File: config.mk
export PLATFORM = asap7
export DESIGN_NAME = warp_scheduler
export DESIGN_NICKNAME = d
export VERILOG_FILES = /design/src/rtl/common_pkg.sv /design/src/rtl/rr_next_warp.sv /design/src/rtl/warp_scheduler.sv
export SDC_FILE = /design/constraint.sdc
export NUM_CORES = 1
export LEC_CHECK = 0
export BUFFER_PORTS_ARGS = -buffer_cell BUFx3_ASAP7_75t_R
export CAP_MARGIN = 20
export CORE_MARGIN = 1
export CORE_UTILIZATION = 65
export CORNER = TC
export DETAILED_ROUTE_END_ITERATION = 16
export PLACE_DENSITY_LB_ADDON = 0.2
export SETUP_SLACK_MARGIN = 20.0
export SLEW_MARGIN = 20
export SYNTH_ARGS = -nofsm -noshare
export SYNTH_HDL_FRONTEND = slang
export SYNTH_SLANG_ARGS = --single-unit
File: constraint.sdc
# times in ps, capacitances in fF
create_clock -name clk -period 540 [get_ports clk]
set_input_delay 0 -clock clk [delete_from_list [all_inputs] [get_ports clk]]
set_output_delay 0 -clock clk [all_outputs]
set_load 2 [all_outputs]
File: src/rtl/common_pkg.sv
// Shared types for the core: pipeline phase encoding, datapath word and the
// default warp count, plus a saturating increment used by the perf counters.
package common_pkg;

  localparam int WARPS_PER_CORE_DEF = 4;

  typedef logic [31:0] data_t;

  typedef enum logic [2:0] {
    WARP_IDLE    = 3'd0,
    WARP_FETCH   = 3'd1,
    WARP_DECODE  = 3'd2,
    WARP_REQUEST = 3'd3,
    WARP_WAIT    = 3'd4,
    WARP_EXECUTE = 3'd5,
    WARP_UPDATE  = 3'd6,
    WARP_DONE    = 3'd7
  } warp_state_t;

  function automatic data_t sat_inc(input data_t v);
    return (v == 32'hFFFF_FFFF) ? v : v + 32'd1;
  endfunction

endpackage

File: src/rtl/rr_next_warp.sv
// Round-robin finder: first active warp after cur_warp, wrapping around,
// with cur_warp itself considered last.
module rr_next_warp
  import common_pkg::*;
#(
  parameter int WARPS = WARPS_PER_CORE_DEF,
  localparam int IW = $clog2(WARPS)
) (
  input  logic [WARPS-1:0] active,
  input  logic [IW-1:0]    cur_warp,
  output logic             found,
  output logic [IW-1:0]    next_idx
);

  logic [IW-1:0] cand_s;

  // Scan offsets 1..WARPS; the index wraps naturally because WARPS is a power of two
  always_comb begin
    found    = 1'b0;
    next_idx = cur_warp;
    cand_s   = {IW{1'b0}};
    for (int i = 1; i <= WARPS; i++) begin
      cand_s = cur_warp + IW'(i);
      if (!found && active[cand_s]) begin
        found    = 1'b1;
        next_idx = cand_s;
      end else begin
        found    = found;
      end
    end
  end

endmodule

File: src/rtl/warp_scheduler.sv
// Per-core warp scheduler: sequences the issue pipeline phases and round-robins
// it between active warps. Optional perf counters behind WARP_SCHED_PERF_EN.
module warp_scheduler
  import common_pkg::*;
#(
  parameter int WARPS_PER_CORE = WARPS_PER_CORE_DEF,
  localparam int IW = $clog2(WARPS_PER_CORE),
  localparam int CW = IW + 1
) (
  input  logic                      clk,
  input  logic                      reset,
  input  logic                      start,
  input  logic [CW-1:0]             warp_count,
  output logic                      fetch_req,
  output data_t                     fetch_pc,
  input  logic                      fetch_valid,
  input  logic                      DMemEN,
  input  logic                      is_ret,
  output logic                      mem_req,
  input  logic                      mem_ready,
  input  data_t                     next_pc,
  output warp_state_t               warp_state,
  output logic [WARPS_PER_CORE-1:0] warp_enable,
  output logic [IW-1:0]             cur_warp,
  output logic                      busy,
  output logic                      done
`ifdef WARP_SCHED_PERF_EN
  ,
  output logic [31:0]               cycle_cnt,
  output logic [31:0]               stall_cnt
`endif
);

  localparam int W = WARPS_PER_CORE;

  warp_state_t   state_r;
  logic [IW-1:0] cur_warp_r;
  logic [W-1:0]  active_r;
  data_t         pc_r [W];
  logic          fetch_req_r;
  logic          mem_req_r;
  logic          done_r;
  logic          dmem_en_r;
  logic          is_ret_r;

  logic [CW-1:0] launch_n_s;
  logic [W-1:0]  launch_mask_s;
  logic [W-1:0]  cur_onehot_s;
  logic [W-1:0]  active_upd_s;
  logic          in_pipe_s;
  logic          start_ok_s;
  logic          found_s;
  logic [IW-1:0] next_idx_s;

  // Launch mask, current-warp decode and the post-RET active vector
  always_comb begin
    launch_n_s    = (warp_count > CW'(W)) ? CW'(W) : warp_count;
    launch_mask_s = {W{1'b0}};
    for (int i = 0; i < W; i++) begin
      if (CW'(i) < launch_n_s) begin
        launch_mask_s[i] = 1'b1;
      end else begin
        launch_mask_s[i] = 1'b0;
      end
    end
    cur_onehot_s             = {W{1'b0}};
    cur_onehot_s[cur_warp_r] = 1'b1;
    active_upd_s = is_ret_r ? (active_r & ~cur_onehot_s) : active_r;
    in_pipe_s    = (state_r != WARP_IDLE) && (state_r != WARP_DONE);
    start_ok_s   = start && !in_pipe_s;
  end

  rr_next_warp #(.WARPS(W)) u_rr (
    .active   (active_upd_s),
    .cur_warp (cur_warp_r),
    .found    (found_s),
    .next_idx (next_idx_s)
  );

  // Pipeline-phase FSM, per-warp PCs and registered handshake outputs
  always_ff @(posedge clk or negedge reset) begin
    if (!reset) begin
      state_r     <= WARP_IDLE;
      cur_warp_r  <= {IW{1'b0}};
      active_r    <= {W{1'b0}};
      fetch_req_r <= 1'b0;
      mem_req_r   <= 1'b0;
      done_r      <= 1'b0;
      dmem_en_r   <= 1'b0;
      is_ret_r    <= 1'b0;
      for (int i = 0; i < W; i++) pc_r[i] <= 32'd0;
    end else begin
      case (state_r)
        WARP_IDLE, WARP_DONE: begin
          if (start_ok_s) begin
            active_r   <= launch_mask_s;
            cur_warp_r <= {IW{1'b0}};
            for (int i = 0; i < W; i++) pc_r[i] <= 32'd0;
            if (launch_n_s == {CW{1'b0}}) begin
              state_r <= WARP_DONE;
              done_r  <= 1'b1;
            end else begin
              state_r     <= WARP_FETCH;
              fetch_req_r <= 1'b1;
              done_r      <= 1'b0;
            end
          end
        end
        WARP_FETCH: begin
          if (fetch_valid) begin
            state_r     <= WARP_DECODE;
            fetch_req_r <= 1'b0;
          end
        end
        WARP_DECODE: begin
          dmem_en_r <= DMemEN;
          is_ret_r  <= is_ret;
          state_r   <= WARP_REQUEST;
        end
        WARP_REQUEST: begin
          mem_req_r <= dmem_en_r;
          state_r   <= WARP_WAIT;
        end
        WARP_WAIT: begin
          if (!dmem_en_r || mem_ready) begin
            mem_req_r <= 1'b0;
            state_r   <= WARP_EXECUTE;
          end
        end
        WARP_EXECUTE: begin
          state_r <= WARP_UPDATE;
        end
        WARP_UPDATE: begin
          pc_r[cur_warp_r] <= next_pc;
          active_r         <= active_upd_s;
          if (found_s) begin
            cur_warp_r  <= next_idx_s;
            state_r     <= WARP_FETCH;
            fetch_req_r <= 1'b1;
          end else begin
            state_r <= WARP_DONE;
            done_r  <= 1'b1;
          end
        end
        default: begin
          state_r     <= WARP_IDLE;
          fetch_req_r <= 1'b0;
          mem_req_r   <= 1'b0;
        end
      endcase
    end
  end

  assign warp_state  = state_r;
  assign cur_warp    = cur_warp_r;
  assign fetch_req   = fetch_req_r;
  assign mem_req     = mem_req_r;
  assign done        = done_r;
  assign busy        = in_pipe_s;
  assign warp_enable = in_pipe_s ? cur_onehot_s : {W{1'b0}};
  assign fetch_pc    = pc_r[cur_warp_r];

`ifdef WARP_SCHED_PERF_EN
  logic  stall_s;
  data_t cycle_cnt_r;
  data_t stall_cnt_r;

  assign stall_s = ((state_r == WARP_FETCH) && !fetch_valid) ||
                   ((state_r == WARP_WAIT) && mem_req_r && !mem_ready);

  // Busy-cycle and stall-cycle counters, saturating, cleared by an accepted start
  always_ff @(posedge clk or negedge reset) begin
    if (!reset) begin
      cycle_cnt_r <= 32'd0;
      stall_cnt_r <= 32'd0;
    end else if (start_ok_s) begin
      cycle_cnt_r <= 32'd0;
      stall_cnt_r <= 32'd0;
    end else begin
      if (in_pipe_s) cycle_cnt_r <= sat_inc(cycle_cnt_r);
      if (stall_s)   stall_cnt_r <= sat_inc(stall_cnt_r);
    end
  end

  assign cycle_cnt = cycle_cnt_r;
  assign stall_cnt = stall_cnt_r;
`endif

endmodule

Yosys cells after proc, flatten, opt, wreduce, memory -nomap -nowiden
Cells that the tools add are included.
{ "word_totals": {"register_bits": 142, "input_bits": 42, "output_inout_bits": 45, "elab_cells": 127} }
{ "classes": {"add_sub_neg": 3, "order_cmp": 12, "eq_ne": 16, "n_mux": 55, "bitwise": 3, "reduce_logical": 26} }
{ "op_table": {"columns": ["operator", "n"], "rows": [
  ["$pmux W128 S2", 1],
  ["$bwmux W128", 1],
  ["$mux W128", 1],
  ["$mux W32", 3],
  ["$bmux W32 S2", 1],
  ["$demux W32 S2", 1],
  ["$mux W1", 21],
  ["$pmux W3 S7", 1],
  ["$mux W3", 6],
  ["$ne A2 B2 Y1 const B", 7],
  ["$eq A3 B3 Y1 const B", 4],
  ["$lt A2 B3 Y1 const B", 4],
  ["$mux W2", 6],
  ["$mux W4", 3],
  ["$reduce_and A5 Y1", 2],
  ["$bmux W1 S2", 4],
  ["$pmux W4 S2", 1],
  ["$logic_and A1 B1 Y1", 7],
  ["$eq A3 B2 Y1 const B", 2],
  ["$logic_not A3 Y1", 2],
  ["$lt A1 B3 Y1 const A", 2],
  ["$lt A2 B3 Y1 const A", 2],
  ["$reduce_and A3 Y1", 2],
  ["$reduce_bool A3 Y1", 2],
  ["other kinds (21)", 29]
]} }

Logic depth before layout (Yosys ltp)
Gate-level depths: netlist (run 1).
{ "depth": {"depth_word": 21, "mapped_depth": 8, "ltp_nobuf": 6} }

Modules after synthesis
A second synthesis (run 1) with hierarchy kept.
{ "unflattened": {"cells_unflattened": 738, "hier_area_um2": 107.411} }
{ "by_module_without_submodules": {"columns": ["module", "instances", "cells_per_inst", "area_per_inst_um2", "seq_area_each_um2"], "rows": [
  ["warp_scheduler", 1, 725, 106.186, 53.829],
  ["rr_next_warp", 1, 13, 1.225, 0.000]
]} }

Least setup slack after synthesis (run 1)
Ideal clock, no wire load.
{ "synth_timing": {"path_kind": "register -> register", "startpoint": "register state_r[0], in the netlist warp_state[0]", "endpoint": "register cur_warp_r[0], in the netlist cur_warp[0]", "setup_ps": 25.5, "arrival_time_ps": 266.3, "required_ps": 514.5, "path_slack_ps": 248.2, "stages_incl_launch_ff": 7, "n_path_buf": 0, "period_less_slack_ps": 291.8, "path_cell_list": "DFFASRHQNx1 INVx2 AOI21x1 OR2x2 OA211x2 OR4x1 OAI21x1"} }
{ "synth_via": {"elab_chain_len": 6, "word_cells_on_any_way": 16, "cone_classes": "eq/ne (7); mux (1); reduce/logical (8)"} }
{ "synth_rtl": {"columns": ["element", "line", "source"], "rows": [
  ["start: declaration", "warp_scheduler.sv:36", "warp_state_t state_r;"],
  ["start signal: assignment", "warp_scheduler.sv:83", "state_r <= WARP_IDLE;"],
  ["start signal: assignment", "warp_scheduler.sv:100", "state_r <= WARP_DONE;"],
  ["start signal: assignment", "warp_scheduler.sv:103", "state_r <= WARP_FETCH;"],
  ["$ne A3 B3 Y1 / $reduce_bool A3 Y1 (equally long branches)", "warp_scheduler.sv:69", "in_pipe_s = (state_r != WARP_IDLE) && (state_r != WARP_DONE);"],
  ["$logic_and A1 B1 Y1 (*)", "warp_scheduler.sv:69", null],
  ["named net busy", "warp_scheduler.sv:25", "output logic busy,"],
  ["$logic_not A1 Y1 (*)", "warp_scheduler.sv:70", "start_ok_s = start && !in_pipe_s;"],
  ["$logic_and A1 B1 Y1 (*)", "warp_scheduler.sv:70", null],
  ["$ne A2 B2 Y1 (no line) (*)", null, null],
  ["$reduce_and A5 Y1 (no line) (*)", null, null],
  ["end signal: assignment", "warp_scheduler.sv:84", "cur_warp_r <= {IW{1'b0}};"],
  ["end signal: assignment", "warp_scheduler.sv:97", "cur_warp_r <= {IW{1'b0}};"],
  ["end signal: assignment", "warp_scheduler.sv:137", "cur_warp_r <= next_idx_s;"],
  ["end: declaration", "warp_scheduler.sv:37", "logic [IW-1:0] cur_warp_r;"]
]} }
The timed path passes the listed nets; every way through them passes the cells marked *.
A chain may end at the register's enable or synchronous reset.

Worst setup path after layout (run 1)
{ "layout_timing": {"startpoint": "register cur_warp_r[1], in the netlist cur_warp[1]", "endpoint": "output fetch_pc[0]"} }
{ "layout_via": {"elab_chain_len": 4} }
{ "layout_rtl": {"columns": ["element", "line", "source"], "rows": [
  ["$not A2 Y3 (not written as such)", "warp_scheduler.sv:161", "assign fetch_pc = pc_r[cur_warp_r];"],
  ["$bmux W32 S2", "warp_scheduler.sv:161", null],
  ["$mux W32 (not written as such) (2 in a row)", "warp_scheduler.sv:161", null],
  ["end: declaration", "warp_scheduler.sv:15", "output data_t fetch_pc,"]
]} }
No other way between the ends. The select of a mux whose other input is x is not followed.

==> results of run 1 <==
-- how the worst max path moves through the flow --
stage / slack [ps] / start / endpoint
floorplan: 248 / warp_state[0]$_DFFE_PN0P_ / cur_warp[0]$_DFFE_PN0P_
global placement: 135 / warp_state[0]$_DFFE_PN0P_ / cur_warp[0]$_DFFE_PN0P_
detailed placement: 130 / warp_state[0]$_DFFE_PN0P_ / cur_warp[0]$_DFFE_PN0P_
CTS: 81 / cur_warp[1]$_DFFE_PN0P_ / fetch_pc[0]
global route: 61 / cur_warp[1]$_DFFE_PN0P_ / fetch_pc[0]
finish: 77 / cur_warp[1]$_DFFE_PN0P_ / fetch_pc[0]
-- layout by cell type (no fill, tap or decap), drive strengths merged --
cell type | netlist | final
AND4 | 2 | 2
TIEHI | 1 | 142
AO21 | 53 | 53
BUF | 75 | 330
OR4 | 6 | 6
AOI21 | 7 | 7
OA21 | 105 | 105
NOR3 | 1 | 1
AND2 | 41 | 41
AO221 | 2 | 2
OR3 | 8 | 8
NAND2 | 39 | 39
OA211 | 39 | 39
DFFASRHQN | 142 | 142
AOI221 | 1 | 1
OAI21 | 131 | 131
INV | 51 | 53
NOR2 | 8 | 8
AO32 | 34 | 34
AND3 | 15 | 15
OR2 | 35 | 35
-- per-stage QoR --
| step | utilization (%) | instances | instance area [sq um] | hold slack, ps |
|---|---|---|---|---|
| CTS | 83.9 | 1289 | 149 | 1.99 |
| finish | 84.3 | 1292 | 149 | 4.21 |
| floorplan | - | 937 | 123 | -21.2 |
| detailed placement | 72.9 | 1065 | 129 | 23.5 |
| global placement | 72.9 | 1065 | 129 | 23.5 |
| global route | 84.3 | 1292 | 149 | 0.450 |
-- cell usage after synthesis (6+ instances only) --
cell type / instances
DFFASRHQNx1: 142
OAI21x1: 131
OA21x2: 105
AO21x1: 53
INVx1: 50
BUFx2: 49
AND2x2: 41
NAND2x1: 39
OA211x2: 39
OR2x2: 35
AO32x1: 34
AND3x1: 15
BUFx4f: 11
BUFx6f: 8
OR3x1: 8
AOI21x1: 7
BUFx3: 6
NOR2x1: 6
OR4x1: 6
-- metal layers --
| metal | vias up | share of wire, % | global-route usage (%) |
|---|---|---|---|
| M5 | 0 | 2.5 | 2.91 |
| M2 | 5084 | 31 | 29.4 |
| M1 | 3427 | - | - |
| M7 | - | 0 | 0 |
| M4 | 73 | 12 | 3.39 |
| M3 | 757 | 54 | 28.1 |
| M6 | 0 | 0 | 0 |
-- worst reg2reg max path: cells and delay by family (launching register included) --
| family | cells | stage delay (ps) |
|---|---|---|
| DFF | 1 | 111 |
| and+or+nand+nor | 1 | 60 |
| AOI/OAI and AO/OA | 2 | 53 |
| buffers and inverters | 3 | 179 |
-- cell families (layout without fill, tap and decap cells) --
group	Yosys count	count (layout)	share of synthesized area [%]
buffers and inverters	126	383	7.61
DFF	142	142	46.0
AOI/OAI and AO/OA	372	372	34.5
and+or+nand+nor	155	155	11.8
other	1	142	0.0374
-- timing repair --
| action | 4_1_cts | 5_1_grt |
|---|---|---|
| endpoints found under the hold margin | 194 | 22 |
| setup endpoints to repair | 0 | 0 |
| hold buffers | 194 | 1 |
-- area by class of cell --
class                      instances  area [sq um]  area share [%]
multi-input combinational        527          54.3            36.4
sequential                       142          53.8            36.0
timing repair buffer             302          24.4            16.3
tie                              142          6.21            4.16
clock buffer                      28          5.31            3.55
tap                               98          2.86            1.91
inverter                          51          2.26            1.51
clock inverter                     2         0.160           0.107
-- power breakdown --
part | switching (mW) | internal (mW)
Sequential | 0.108 | 0.393
Combinational | 0.395 | 0.433
Clock | 0.116 | 0.200
-- state kept, by name, indices dropped and copies added (netlist names) --
register and count:
active_r 4, warp_state 3, is_ret_r 1, pc_r 128, cur_warp 2, done 1, mem_req 1, dmem_en_r 1
fetch_req 1
==> impl_metrics.env, run 1 <==
export IMPL_grt_pass1_vias=8721
export IMPL_clock_latency_ps=84
export IMPL_drtIter0Drc=257
export IMPL_critical_path_top_delay_family="buffers and inverters"
export IMPL_ir_drop_v=0.00388
export IMPL_die_h_microns=15.4
export IMPL_cts_sinks=142
export IMPL_place_ws_ps=130
export IMPL_ios=87
export IMPL_final_nets=1225
export IMPL_netlist_instances=796
export IMPL_async_flop_share_pct=100
export IMPL_wirelength_microns=2530
export IMPL_synth_main_ff_cell="DFFASRHQNx1"
export IMPL_outcome="complete, no violations"
export IMPL_initial_core_util_pct=66.1
export IMPL_total_power_mw=1.65
export IMPL_m2_length_microns=785
export IMPL_hold_class="primary input to async pin"
export IMPL_m4_length_microns=313
export IMPL_ys_types=27
export IMPL_final_fill_count=761
export IMPL_critical_path_class="register to primary output"
export IMPL_ys_warn_count=1
export IMPL_core_area_sq_um=177
export IMPL_layout_drive_gt1_share_pct=46.6
export IMPL_maxCapViolations=0
export IMPL_powerDensity_nw_per_um2=11000
export IMPL_cts_root_buffer="BUFx4"
export IMPL_via_per_inst=7.23
export IMPL_cts_max_level=4
export IMPL_diodes=0
export IMPL_min_period_ps=463
export IMPL_slew_headroom_pct=41.6
export IMPL_leakagePower_nw=125
export IMPL_area_growth_pct=27.5
export IMPL_reg2reg_slack_ps=117
export IMPL_grt_use_total_pct=13.1
export IMPL_tightest_slew_ps=187
export IMPL_r2r_start="cur_warp[1]$_DFFE_PN0P_"
export IMPL_die_area_sq_um=238
export IMPL_rsz0062_at_grt="no"
export IMPL_critical_path_buf_inv_count=3
export IMPL_cts_tree="done"
export IMPL_drtPass1Iterations=4
export IMPL_cp_slowest_cell="DFFASRHQNx1"
export IMPL_synth_seq_cells=142
export IMPL_cp_common_cell="BUFx3"
export IMPL_cp_slowest_stage_delay_ps=111
export IMPL_cts_setup_buffers=0
export IMPL_cp_depth=5
export IMPL_gr_total_overflow=0
export IMPL_clock_fmax_mhz=2160
export IMPL_yosysTopAreaCell="DFFASRHQNx1"
export IMPL_post_cts_resized=0
export IMPL_synth_area_leaders="DFFASRHQNx1 (46%), OAI21x1 (13%), OA21x2 (9.2%), AO21x1 (4.0%), OA211x2 (3.9%)"
export IMPL_hpwl_microns=1430
export IMPL_critPathMaxFanout=23
export IMPL_wl_per_cell_microns=1.96
export IMPL_crit_arrival_ps=463
export IMPL_end_kind="primary output"
export IMPL_m3_length_microns=1370
export IMPL_clk_pin_slew_worst_paths_ps=15
export IMPL_syn_area_sq_um=117
export IMPL_grt_pass1_wl_microns=4170
export IMPL_antenna_left=0
export IMPL_dieWidth_microns=15.4
export IMPL_start_kind="register"
export IMPL_worstPathRequired_ps=540
export IMPL_fin_skew_ps=5.78
export IMPL_reg2regPathDepth=6
export IMPL_vias=9341
export IMPL_worst_slack_ps=77.3
export IMPL_cts_buffers=17
export IMPL_port_buffers=86
export IMPL_core_rowCount=49
export IMPL_drc=0
export IMPL_grt_max_degree=89
export IMPL_tns_ps=0
export IMPL_reg2reg_to="pc_r[83]$_DFFE_PN0P_"
export IMPL_hold_viol=0
export IMPL_slew_viol_final=0
export IMPL_yosysSeqAreaShare_pct=46.0
export IMPL_cts_buffer_depth=2
export IMPL_place_congestion=0.545
export IMPL_path_cells="INVx1, BUFx3, OA211x2, AO21x1, BUFx3"
export IMPL_avgSynthCellArea_sq_um=0.147
export IMPL_setup_violations=0
export IMPL_synth_top_area_share_pct=46.0
export IMPL_layout_worst_path_cycle_share_pct=85.7
No activity file was read; power rests on OpenSTA's default activity.
==> inputs of run 2 (changes only) <==
Settings changed: CTS_BUF_LIST set to BUFx16f_ASAP7_75t_R, SKIP_LAST_GASP set to 1.
==> run 2 against run 1 <==
Compared with the run above: first-iteration DRC count is 8.2% lower; global-route usage is 0.71 points lower; register-to-register slack better by 2 ps; highest routed layer unchanged; critical endpoint unchanged; worst hold slack got worse by 3.6 ps; critical path type unchanged.
==> impl_metrics.env, run 2 (synthesis results as in run 1) <==
export IMPL_largest_register="pc_r"
export IMPL_slew_headroom_pct=31.3
export IMPL_port_buffers=86
export IMPL_grt_use_m2_pct=27.4
export IMPL_grt_max_degree=89
export IMPL_final_nets=1127
export IMPL_start_kind="register"
export IMPL_cts_buffers=17
export IMPL_grt_pass1_vias=8287
export IMPL_area_growth_pct=22.0
export IMPL_critical_path_class="register to primary output"
export IMPL_worstSetupEndpoint="fetch_pc[0]"
export IMPL_ios=87
export IMPL_drtPass1Iterations=4
export IMPL_grt_use_total_pct=12.4
export IMPL_diodes=0
export IMPL_core_area_sq_um=177
export IMPL_use_m4_pct=3.37
export IMPL_antenna_left=0
export IMPL_crit_arrival_ps=440
export IMPL_grt_busiest_layer="M2"
export IMPL_tightest_slew_ps=220
export IMPL_largest_reg_flops=128
export IMPL_die_area_sq_um=238
export IMPL_wirelength_microns=2390
export IMPL_core_rowCount=49
export IMPL_grt_pass1_wl_microns=3930
export IMPL_worstPathRequired_ps=540
export IMPL_place_ws_ps=130
export IMPL_vias=8836
export IMPL_reg2reg_slack_ps=120
export IMPL_powerDensity_nw_per_um2=11500
export IMPL_final_cell_mix="DFFASRHQNx1 (142), TIEHIx1 (142), OAI21x1 (131)"
export IMPL_die_h_microns=15.4
export IMPL_hpwl_microns=1430
export IMPL_clock_latency_ps=63
export IMPL_reg2regPathDepth=5
export IMPL_initial_core_util_pct=66.1
export IMPL_cts_sinks=142
export IMPL_layout_worst_path_cycle_share_pct=81.5
export IMPL_cts_root_buffer="BUFx16f"
export IMPL_hold_class="primary input to register"
export IMPL_via_per_inst=7.40
export IMPL_wl_per_cell_microns=2.01
export IMPL_post_cts_resized=0
export IMPL_gr_total_overflow=0
export IMPL_worst_slack_ps=100
export IMPL_cts_tree="done"
export IMPL_critPathMaxFanout=23
export IMPL_layout_drive_gt1_share_pct=41.7
export IMPL_end_kind="primary output"
export IMPL_ir_drop_v=0.00362
export IMPL_drtIter0Drc=236
export IMPL_min_period_ps=440
export IMPL_rsz0062_at_grt="no"
export IMPL_hold_viol=0
export IMPL_grt_util_m3_pct=26.5
export IMPL_clock_fmax_mhz=2270
export IMPL_reg2reg_to="pc_r[82]$_DFFE_PN0P_"
export IMPL_cts_max_level=4
export IMPL_tns_ps=0
export IMPL_drc=0
export IMPL_outcome="complete, no violations"
export IMPL_slew_viol_final=0
export IMPL_leakagePower_nw=119
export IMPL_maxCapViolations=0
export IMPL_cts_buffer_depth=2
export IMPL_final_fill_count=840
export IMPL_setup_violations=0
export IMPL_r2r_start="cur_warp[1]$_DFFE_PN0P_"
export IMPL_dieWidth_microns=15.4
export IMPL_place_congestion=0.545
export IMPL_fin_skew_ps=10.6
export IMPL_crit_start="cur_warp[1]$_DFFE_PN0P_"
export IMPL_clk_pin_slew_worst_paths_ps=12
-- run 2: cell count changes in the layout (fill, tap and decap cells not counted) --
cell	before	now
INVx2	2	12
INVx1	49	50
BUFx8	6	0
BUFx10	20	0
BUFx16f	1	17
BUFx4	2	1
BUFx2	196	97
BUFx12	0	1
-- run 2: repair_timing --
| item | 4_1_cts | 5_1_grt |
|---|---|---|
| hold buffers | 89 | 8 |
| endpoints found under the hold margin | 189 | 27 |
| setup buffers | 0 | 0 |
-- run 2: how the worst min path moves through the flow --
stage / startpoint / end / slack [ps] / cells after the start
finish: next_pc[31] / pc_r[95]$_DFFE_PN0P_ / 0.6 / 4
global route: next_pc[29] / pc_r[61]$_DFFE_PN0P_ / 0.6 / 4
CTS: warp_count[2] / active_r[3]$_DFFE_PN0P_ / 0.1 / 4
floorplan: reset / active_r[0]$_DFFE_PN0P_ / -21 / 0
global placement: is_ret / is_ret_r$_DFFE_PN0P_ / 24 / 2
detailed placement: is_ret / is_ret_r$_DFFE_PN0P_ / 24 / 2
-- run 2: cell type report --
cell class                 count  area [sq um]  area share, %
tie                          142          6.21           4.35
timing repair buffer         204          17.2           12.0
sequential                   142          53.8           37.7
tap                           98          2.86           2.00
clock buffer                  17          5.45           3.82
clock inverter                13         0.787          0.551
multi-input combinational    527          54.3           38.0
inverter                      51          2.26           1.58
-- run 2: metal layers --
metal  wire length [microns]  vias to the layer above
M6                         0                        0
M4                       269                       75
M2                       763                     4887
M5                        58                        0
M3                      1300                      643
M7                         0                        -
M1                         -                     3231
-- run 2: report_power, final --
| group | internal (mW) | switching (mW) |
|---|---|---|
| clock network | 0.220 | 0.135 |
| logic | 0.403 | 0.380 |
| registers | 0.394 | 0.106 |
-- run 2: through the flow --
stage / power (mW) / hold slack [ps] / cells / instance area (sq um) / util, %
final: 1.64 / 0.605 / 1194 / 143 / 80.7
after global routing: 1.69 / 0.559 / 1194 / 143 / 80.7
after CTS: 1.63 / 0.103 / 1184 / 142 / 80.0
after detailed placement: 1.26 / 23.5 / 1065 / 129 / 72.9
after global placement: 1.25 / 23.5 / 1065 / 129 / 72.9
after floorplan: 1.12 / -21.2 / 937 / 123 / -
-- run 2: critical path, cell delays in order (launching register included) --
cell and delay (ps):
DFFASRHQNx1 109, INVx1 102, BUFx3 62, OA211x2 47, AO21x1 28, BUFx3 23
